===== src/rtl/uart_pkg.sv =====
// rtl/uart_pkg.sv - shared UART receive types and constants
package uart_pkg;

  localparam int CODEWORD_W           = 7;
  localparam int DEFAULT_CLKS_PER_BIT = 434;

  typedef enum logic [2:0] {
    IDLE,
    START,
    DATA,
    PARITY,
    STOP,
    BREAK
  } state_e;

endpackage


===== src/rtl/uart_rx_sync.sv =====
// rtl/uart_rx_sync.sv - two-flop synchroniser for an idle-high serial input
module uart_rx_sync (
  input  logic clk,
  input  logic rst,
  input  logic i_d,
  output logic o_q
);

  logic r_meta;
  logic r_sync;

  always_ff @(posedge clk) begin
    if (rst) begin
      r_meta <= 1'b1;
      r_sync <= 1'b1;
    end else begin
      r_meta <= i_d;
      r_sync <= r_meta;
    end
  end

  assign o_q = r_sync;

endmodule


===== src/rtl/uart_rx_codeword.sv =====
// rtl/uart_rx_codeword.sv - UART receiver delivering one Hamming(7,4) codeword per frame
// Optional even-parity bit and parity_err output when UART_RX_PARITY_EN is defined.
module uart_rx_codeword
  import uart_pkg::*;
#(
  parameter int CLKS_PER_BIT = DEFAULT_CLKS_PER_BIT,
  parameter int DATA_BITS    = CODEWORD_W
) (
  input  logic                 clk,
  input  logic                 rst,
  input  logic                 rx,
  output logic [DATA_BITS-1:0] code_out,
  output logic                 code_valid,
  input  logic                 code_ready,
  output logic                 frame_err,
  output logic                 overrun,
`ifdef UART_RX_PARITY_EN
  output logic                 parity_err,
`endif
  output logic                 busy
);

  localparam int CNT_W = $clog2(CLKS_PER_BIT);
  localparam int IDX_W = $clog2(DATA_BITS);
  localparam logic [CNT_W-1:0] MID_CNT  = CNT_W'(CLKS_PER_BIT / 2 - 1);
  localparam logic [CNT_W-1:0] FULL_CNT = CNT_W'(CLKS_PER_BIT - 1);
  localparam logic [IDX_W-1:0] LAST_IDX = IDX_W'(DATA_BITS - 1);

  state_e               r_state;
  state_e               w_next;
  logic [CNT_W-1:0]     r_cnt;
  logic [IDX_W-1:0]     r_bit_idx;
  logic [DATA_BITS-1:0] r_shift;
  logic [DATA_BITS-1:0] r_code_out;
  logic                 r_code_valid;
  logic                 r_load_pend;
  logic                 r_frame_err;
  logic                 r_overrun;
  logic                 r_par_bad;
  logic                 w_rx_s;
  logic                 w_mid;
  logic                 w_full;
  logic                 w_stop_sample;

  uart_rx_sync u_sync (
    .clk (clk),
    .rst (rst),
    .i_d (rx),
    .o_q (w_rx_s)
  );

  assign w_mid         = (r_cnt == MID_CNT);
  assign w_full        = (r_cnt == FULL_CNT);
  assign w_stop_sample = (r_state == STOP) && w_full;

  always_comb begin
    w_next = r_state;
    case (r_state)
      IDLE:  if (!w_rx_s) w_next = START;
      START: if (w_mid) w_next = w_rx_s ? IDLE : DATA;
`ifdef UART_RX_PARITY_EN
      DATA:   if (w_full && (r_bit_idx == LAST_IDX)) w_next = PARITY;
      PARITY: if (w_full) w_next = STOP;
`else
      DATA:   if (w_full && (r_bit_idx == LAST_IDX)) w_next = STOP;
`endif
      STOP:  if (w_full) w_next = w_rx_s ? IDLE : BREAK;
      BREAK: if (w_rx_s) w_next = IDLE;
      default: w_next = IDLE;
    endcase
  end

  always_ff @(posedge clk) begin
    if (rst) begin
      r_state      <= IDLE;
      r_cnt        <= '0;
      r_bit_idx    <= '0;
      r_shift      <= '0;
      r_code_out   <= '0;
      r_code_valid <= 1'b0;
      r_load_pend  <= 1'b0;
      r_frame_err  <= 1'b0;
      r_overrun    <= 1'b0;
      r_par_bad    <= 1'b0;
    end else begin
      r_state <= w_next;
      if ((w_next != r_state) || w_full) r_cnt <= '0;
      else                                r_cnt <= r_cnt + 1'b1;

      if (r_state == START) begin
        r_bit_idx <= '0;
        r_par_bad <= 1'b0;
      end
      if ((r_state == DATA) && w_full) begin
        r_shift[r_bit_idx] <= w_rx_s;
        r_bit_idx          <= r_bit_idx + 1'b1;
      end
      if ((r_state == PARITY) && w_full) r_par_bad <= (^r_shift) ^ w_rx_s;

      // The stop sample only arms the load; the accept/overrun decision uses code_ready one cycle later.
      r_load_pend <= w_stop_sample && w_rx_s && !r_par_bad;
      r_frame_err <= w_stop_sample && !w_rx_s;

      r_overrun <= 1'b0;
      if (r_load_pend) begin
        if (!r_code_valid || code_ready) begin
          r_code_out   <= r_shift;
          r_code_valid <= 1'b1;
        end else begin
          r_overrun <= 1'b1;
        end
      end else if (r_code_valid && code_ready) begin
        r_code_valid <= 1'b0;
      end
    end
  end

`ifdef UART_RX_PARITY_EN
  logic r_parity_err;

  always_ff @(posedge clk) begin
    if (rst) r_parity_err <= 1'b0;
    else     r_parity_err <= w_stop_sample && w_rx_s && r_par_bad;
  end

  assign parity_err = r_parity_err;
`endif

  assign code_out   = r_code_out;
  assign code_valid = r_code_valid;
  assign frame_err  = r_frame_err;
  assign overrun    = r_overrun;
  assign busy       = (r_state != IDLE);

endmodule


===== config.mk =====
export PLATFORM = ihp-sg13g2
export DESIGN_NAME = uart_rx_codeword
export DESIGN_NICKNAME = d
export VERILOG_FILES = /design/src/rtl/uart_pkg.sv /design/src/rtl/uart_rx_sync.sv /design/src/rtl/uart_rx_codeword.sv
export SDC_FILE = /design/constraint.sdc
export NUM_CORES = 1
export LEC_CHECK = 0
export BUFFER_PORTS_ARGS = -buffer_cell sg13g2_buf_4
export CORE_UTILIZATION = 30
export DETAILED_ROUTE_END_ITERATION = 8
export GPL_TIMING_DRIVEN = 0
export SETUP_SLACK_MARGIN = 0.3
export SKIP_CTS_REPAIR_TIMING = 1
export SLEW_MARGIN = 20
export SYNTH_ARGS = -nofsm -noshare
export SYNTH_HDL_FRONTEND = slang
export SYNTH_SLANG_ARGS = --single-unit

===== constraint.sdc =====
create_clock -name clk -period 1.6 [get_ports clk]
set_input_delay 0 -clock clk [delete_from_list [all_inputs] [get_ports clk]]
set_output_delay 0 -clock clk [all_outputs]
set_load 0.02 [all_outputs]

==> reports/qor.yml, run 1 <==
floorplan.rows: 27
tapcell.inserted: 0
leakage_nw: 416.5
synth_simple_gate_area_share_pct: 25.40
layout_commonest_cell: "sg13g2_tiehi"
setup_viol: 0
grt_remaining_overflow: 0
synth_compound_gate_area_share_pct: 8.136
setup_slack_ps: 265.0
critical_path_peak_fanout: 8
timing.critical_path.slowest_stage_cell: "sg13g2_mux2_2"
critPathMostFrequentCell: "sg13g2_buf_8"
portBuffers: 13
slew_viol_final: 0
synth.yosys.seq_area_share_pct: 53.09
synthesis.yosys.warnings: 1
worst-path-buf-inv: 3
die_height_um: 140.2
timing.hold.worst.class: "in -> reg"
crit_chain: "or2_1, buf_4, or4_1, buf_8, a221oi_1, mux2_2, buf_8, nor2b_2"
yosys_register_bits: 36
first_pass_iters: 4
post_drt_wl_per_cell_um: 18.18
worstPathRequired_ps: 1720
initial_antenna_violation_count: 0
worst_setup_path_end_kind: "flop"
place_worst_setup_slack_ps: 141.2
syn-cell-area_sq_um: 3322
drt-total-wl_um: 5199
insertedDiodeCount: 0
fanout_violations: 0
run_status: "finished clean"
tightest_slew_ps: 250.6
cts_tree: "done"
grt_max_degree: 9
criticalPathCategory: "reg -> reg"
max_slew_margin_pct: 90.01
drc: 0
cts.sinks: 36
synthXorXnorAreaFrac_pct: 6.554
die-area_sq_um: 19660
insertion_delay_ps: 230
critical-path-top-delay-family: "simple AND/OR/NAND/NOR gates"
cts_max_path_buffers: 2
floorplan.initialDensity_pct: 31.11
cellPowerDensity_nw_per_um2: 409.3
launching_element_type_of_the_critical_path: "flop"
grt_setup_unrepaired: "yes"
dr_vias: 1471
cap_viol_max_count: 0
numCtsBuffers: 9
timing.final.crit_period_ps: 1335
htreeDepth: 3
horiz_die_dim_um: 140.2
fmax_mhz: 749.1
synth_cells: 194
slowest_delay_ps: 240
route.detailed.vias_per_inst: 5.143
detailedRoute.firstIterationViolations: 77
gp_congestion: 0.4560
report.final.hold_viol_count: 0
ant_nets: 0
finClkSkew_ps: 6.846
syn-mean-instance-area_sq_um: 17.12
dpl.hpwl_um: 3636
grt_pass1_wl_um: 7884
final_layout_net_count: 288
ctsRootBufferMaster: "sg13g2_buf_4"
fin_crit_sh_pct: 83.44
globalRouteTotalUtil_pct: 3.701
setup-tns-final_ps: 0
layout-area-overhead-vs-synth_pct: 28.02
synth_cell_type_count: 30
synth_mux_area_share_pct: 3.878
top_level_port_count: 15
core-area_sq_um: 10680
largest_family_of_logic_cells_by_synthesized_area: "simple AND/OR/NAND/NOR gates"
arrival_time_at_the_worst_endpoint_ps: 1460
grt_pass1_vias: 1394
max-vdd-ir-drop_uv: 3724
clock_transition_at_path_regs_ps: 40
leading_cell_types_in_the_layout_fill_and_taps_excluded: "sg13g2_tiehi, sg13g2_dfrbpq_1, sg13g2_buf_1, sg13g2_nand2_1, sg13g2_buf_4"
drive_above_1_share_pct: 16.78
[metrics by stage]
stage	std cells	hold slack, ps	utilization [%]	power [mW]	cell area, sq um
2_1_floorplan	229	105.2	-	1.287	3576
3_3_place_gp	242	178.0	35.25	1.301	3765
3_5_place_dp	246	180.5	35.53	1.305	3794
4_1_cts	259	-66.81	36.95	1.737	3946
5_1_grt	286	0.1892	39.82	1.808	4253
6_report	286	12.47	39.82	1.741	4253
[cells in the mapped netlist, drive strengths merged]
cell type  instances  area, sq um
o21ai              7        63.50
xor2               4        58.06
a21oi             14        127.0
dfrbpq            36         1764
nand3              5        45.36
a221oi             4        58.06
nand2b             5        45.36
and3               1        12.70
nand4              1        10.89
a22oi              2        21.70
xnor2             11        159.7
nor2b              8        72.58
nor3               8        79.83
buf                6        52.62
and2              12        108.9
tiehi              1        7.258
or4                1        14.52
nand3b             4        50.80
nor4               3        43.55
and4               1        16.33
or2                5        45.36
inv                7        38.10
nand2             27        196.0
nor2              14        101.6
mux2               7        128.8
[cells by family (layout without fill, tap and decap cells)]
| logic type | Yosys count | in the layout |
|---|---|---|
| other | 1 | 36 |
| multiplexers | 7 | 7 |
| AND/OR/NAND/NOR | 95 | 95 |
| AO/OA/AOI/OAI | 27 | 27 |
| buffers and inverters | 13 | 70 |
| flip-flops | 36 | 36 |
| XOR/XNOR | 15 | 15 |
[path summary, 6_finish.rpt]
kind | cells after the start | slack (ps) | from | end
max | 8 | 270 | r_cnt[1] | r_cnt[0]
min | 3 | 10 | code_ready | overrun
max reg2reg | 8 | 270 | r_cnt[1] | r_cnt[0]
min reg2reg | 1 | 260 | r_par_bad | r_load_pend
[registers in the layout, indices dropped and copies added, names as in the netlist]
register       cells
r_cnt              9
code_out           7
r_shift            7
r_bit_idx          3
r_state            3
code_valid         1
frame_err          1
overrun            1
r_load_pend        1
r_par_bad          1
u_sync.o_q         1
u_sync.r_meta      1
[worst reg2reg max path: stages (launching register included)]
cell and delay [ps]:
sg13g2_dfrbpq_2 200, sg13g2_or2_1 100, sg13g2_buf_4 80, sg13g2_or4_1 170
sg13g2_buf_8 90, sg13g2_a221oi_1 170, sg13g2_mux2_2 240, sg13g2_buf_8 90
sg13g2_nor2b_2 80
[power by group]
part | internal [mW] | switching, mW
logic | 0.0396 | 0.0434
clock network | 0.213 | 0.213
registers | 1.22 | 0.00666
[routing by layer]
metal	global-route usage, %	vias to the layer above	routed length, um
Metal3	6.018	36	2193
Metal1	-	832	-
Metal5	0	-	0
Metal2	9.104	603	2856
Metal4	0.04754	0	149
[final cells by class]
cell class                 instances  area [sq um]
sequential                        36          1776
buffer                             6         67.13
multi-input combinational        144          1495
clock buffer                       9         130.6
inverter                           7         38.10
tie                               36         261.3
timing repair buffer              44         462.7
clock inverter                     4         21.77
fill                             678          6427
Power figures use the tool's default switching activity.
==> run 2, diff against run 1 <==
==> constraint.sdc (replaced) <==
create_clock -name clk -period 1.27 [get_ports clk]
set_input_delay 0 -clock clk [delete_from_list [all_inputs] [get_ports clk]]
set_output_delay 0 -clock clk [all_outputs]
set_load 0.02 [all_outputs]
==> run 2 against run 1 <==
The run now ends with negative hold slack, negative setup slack unresolved. Final cell count is 2.8% lower. Setup slack lost 410 ps. Power up 26%. Largest cell class unchanged. Maximum frequency shrank 5.5%. Routed wire length increased by 3.1%. Register-to-register slack worse by 410 ps. Sequential cell count did not move.
==> reports/qor.yml, run 2 (synthesized netlist as in run 1, its figures left out) <==
fillCellCount: 683  # was 678
timing.reg2reg.worst_path_depth: 7  # was 8
dr_vias: 1471  # unchanged
numCtsBuffers: 9  # unchanged
run_status: "finished with violations"  # was finished clean
core-area_sq_um: 10680  # unchanged
grt_pass1_vias: 1500  # was 1,394
whs_path_depth: 3  # unchanged
holdWs_ps: -1.552  # was 12.47 ps
max_slew_margin_pct: 89.41  # was 90.01%
fmax_mhz: 708.0  # was 749.1 MHz
report.final.hold_viol_count: 1  # was 0
fin_crit_sh_pct: 111.2  # was 83.44%
worst_setup_path_end_kind: "flop"  # unchanged
arrival_time_at_the_worst_endpoint_ps: 1530  # was 1460 ps
tightest_slew_ps: 265.5  # was 250.6 ps
detailedRoute.firstIterationViolations: 76  # was 77
setup-tns-final_ps: -1562  # was 0 ps
max-vdd-ir-drop_uv: 4350  # was 3724 uV
drt-total-wl_um: 5361  # was 5199 um
end_point_of_the_worst_hold_path: "r_shift[0]"  # was overrun
htreeDepth: 3  # unchanged
insertedDiodeCount: 0  # unchanged
final_layout_net_count: 279  # was 288
layout_commonest_cell: "sg13g2_tiehi"  # unchanged
r2r_slack_ps: -140  # was 270 ps
worstReg2RegEnd: "r_cnt[0]"  # unchanged
failed_checks: "negative hold slack, negative setup slack"
drc: 0  # unchanged
cts_tree: "done"  # unchanged
floorplan.initialDensity_pct: 31.11  # unchanged
initial_antenna_violation_count: 0  # unchanged
critical_path_peak_fanout: 8  # unchanged
first_pass_iters: 4  # unchanged
leading_cell_types_in_the_layout_fill_and_taps_excluded: "sg13g2_tiehi, sg13g2_dfrbpq_1, sg13g2_nand2_1, sg13g2_buf_4, sg13g2_buf_1"  # was sg13g2_tiehi, sg13g2_dfrbpq_1, sg13g2_buf_1, sg13g2_nand2_1, sg13g2_buf_4
top_level_port_count: 15  # unchanged
cts.sinks: 36  # unchanged
grt_remaining_overflow: 0  # unchanged
timing.rr.start: "r_cnt[0]"  # was r_cnt[1]
die_height_um: 140.2  # unchanged
layout-area-overhead-vs-synth_pct: 29.06  # was 28.02%
place_worst_setup_slack_ps: -214.1  # was 141.2 ps
setup_slack_ps: -142.4  # was 265.0 ps
timing.hold.worst.class: "in -> reg"  # unchanged
leakage_nw: 414.3  # was 416.5 nW
post_drt_wl_per_cell_um: 19.28  # was 18.18 um
ctsRootBufferMaster: "sg13g2_buf_4"  # unchanged
gp_congestion: 0.4427  # was 0.4560
largest_register: "r_cnt"  # unchanged
multi_input_comb_area_sq_um: 1542  # was 1495 sq um
slowest_delay_ps: 260  # was 240 ps
route.detailed.vias_per_inst: 5.291  # was 5.143
portBuffers: 13  # unchanged
clock_transition_at_path_regs_ps: 40  # about the same
worstPathRequired_ps: 1390  # was 1720 ps
critPathMostFrequentCell: "sg13g2_buf_8"  # unchanged
cellPowerDensity_nw_per_um2: 511.7  # was 409.3 nW/um^2
finClkSkew_ps: 6.126  # was 6.846 ps
timing.critical_path.slowest_stage_cell: "sg13g2_or4_1"  # was sg13g2_mux2_2
tapcell.inserted: 0  # unchanged
drive_above_1_share_pct: 19.42  # was 16.78%
grt_setup_unrepaired: "yes"  # unchanged
grt_pass1_wl_um: 8301  # was 7884 um
cts_max_path_buffers: 2  # unchanged
horiz_die_dim_um: 140.2  # unchanged
register_area_sq_um: 1771  # was 1776 sq um
launching_element_type_of_the_critical_path: "flop"  # unchanged
hold_start: "rst"  # was code_ready
setup_viol: 16  # was 0
worst_setup_path_startpoint: "r_cnt[0]"  # was r_cnt[1]
floorplan.rows: 27  # unchanged
cap_viol_max_count: 0  # unchanged
fanout_violations: 0  # unchanged
slew_viol_final: 0  # unchanged
largest_reg_flops: 9  # unchanged
timing.final.crit_period_ps: 1412  # was 1335 ps
globalRouteTotalUtil_pct: 3.825  # was 3.701%
crit_chain: "nand3b_1, or4_1, buf_8, a221oi_1, mux2_2, buf_8, nor2b_2"  # was or2_1, buf_4, or4_1, buf_8, a221oi_1, mux2_2, buf_8, nor2b_2
die-area_sq_um: 19660  # unchanged
dpl.hpwl_um: 3663  # was 3636 um
criticalPathCategory: "reg -> reg"  # unchanged
insertion_delay_ps: 230  # about the same
ant_nets: 0  # unchanged
grt_max_degree: 9  # unchanged
run 2: routing by layer:
layer	GRT usage [%]	share of wire [%]	wire, um
Metal4	0	1.6	84
Metal3	5.676	40	2147
Metal5	0	0	0
Metal2	10.17	58	3128
run 2: through the flow:
stage	cells	total power [mW]	cell area (sq um)	utilization, %
finish	278	2.194	4287	40.15
global route	278	2.278	4287	40.15
CTS	260	2.199	3977	37.24
detailed placement	246	1.652	3818	35.75
global placement	242	1.647	3788	35.47
floorplan	229	1.629	3600	-
run 2: power by group:
part           switching, mW  total [mW]  internal (mW)
Combinational         0.0548       0.101         0.0464
Sequential            0.0101        1.55           1.54
Clock                  0.262       0.540          0.277
Total                  0.327        2.19           1.87
run 2: area by class of cell:
cell class / instances / area share (%)
Buffer: 6 / 1.777
Clock buffer: 10 / 3.216
Tie cell: 36 / 6.094
Sequential cell: 36 / 41.30
Timing Repair Buffer: 35 / 10.24
Inverter: 7 / 0.8887
Multi-Input combinational cell: 144 / 35.97
Clock inverter: 4 / 0.5078
run 2: worst max-delay path by stage:
| stage | endpoint | slack, ps | cells past startpoint |
|---|---|---|---|
| 2_1_floorplan | r_cnt[0] | 30 | 6 |
| 3_3_place_gp | r_shift[0] | -170 | 5 |
| 3_5_place_dp | r_cnt[1] | -210 | 7 |
| 4_1_cts | r_cnt[0] | -230 | 7 |
| 5_1_grt | r_cnt[0] | -180 | 7 |
| 6_report | r_cnt[0] | -140 | 7 |
run 2: critical path: cells and delay by family, from the launching register on:
| kind | cells | cell delay (ps) |
|---|---|---|
| flip-flops | 1 | 240 |
| buffers and inverters | 2 | 190 |
| multiplexers | 1 | 230 |
| AND/OR/NAND/NOR | 3 | 480 |
| AO/OA/AOI/OAI | 1 | 160 |
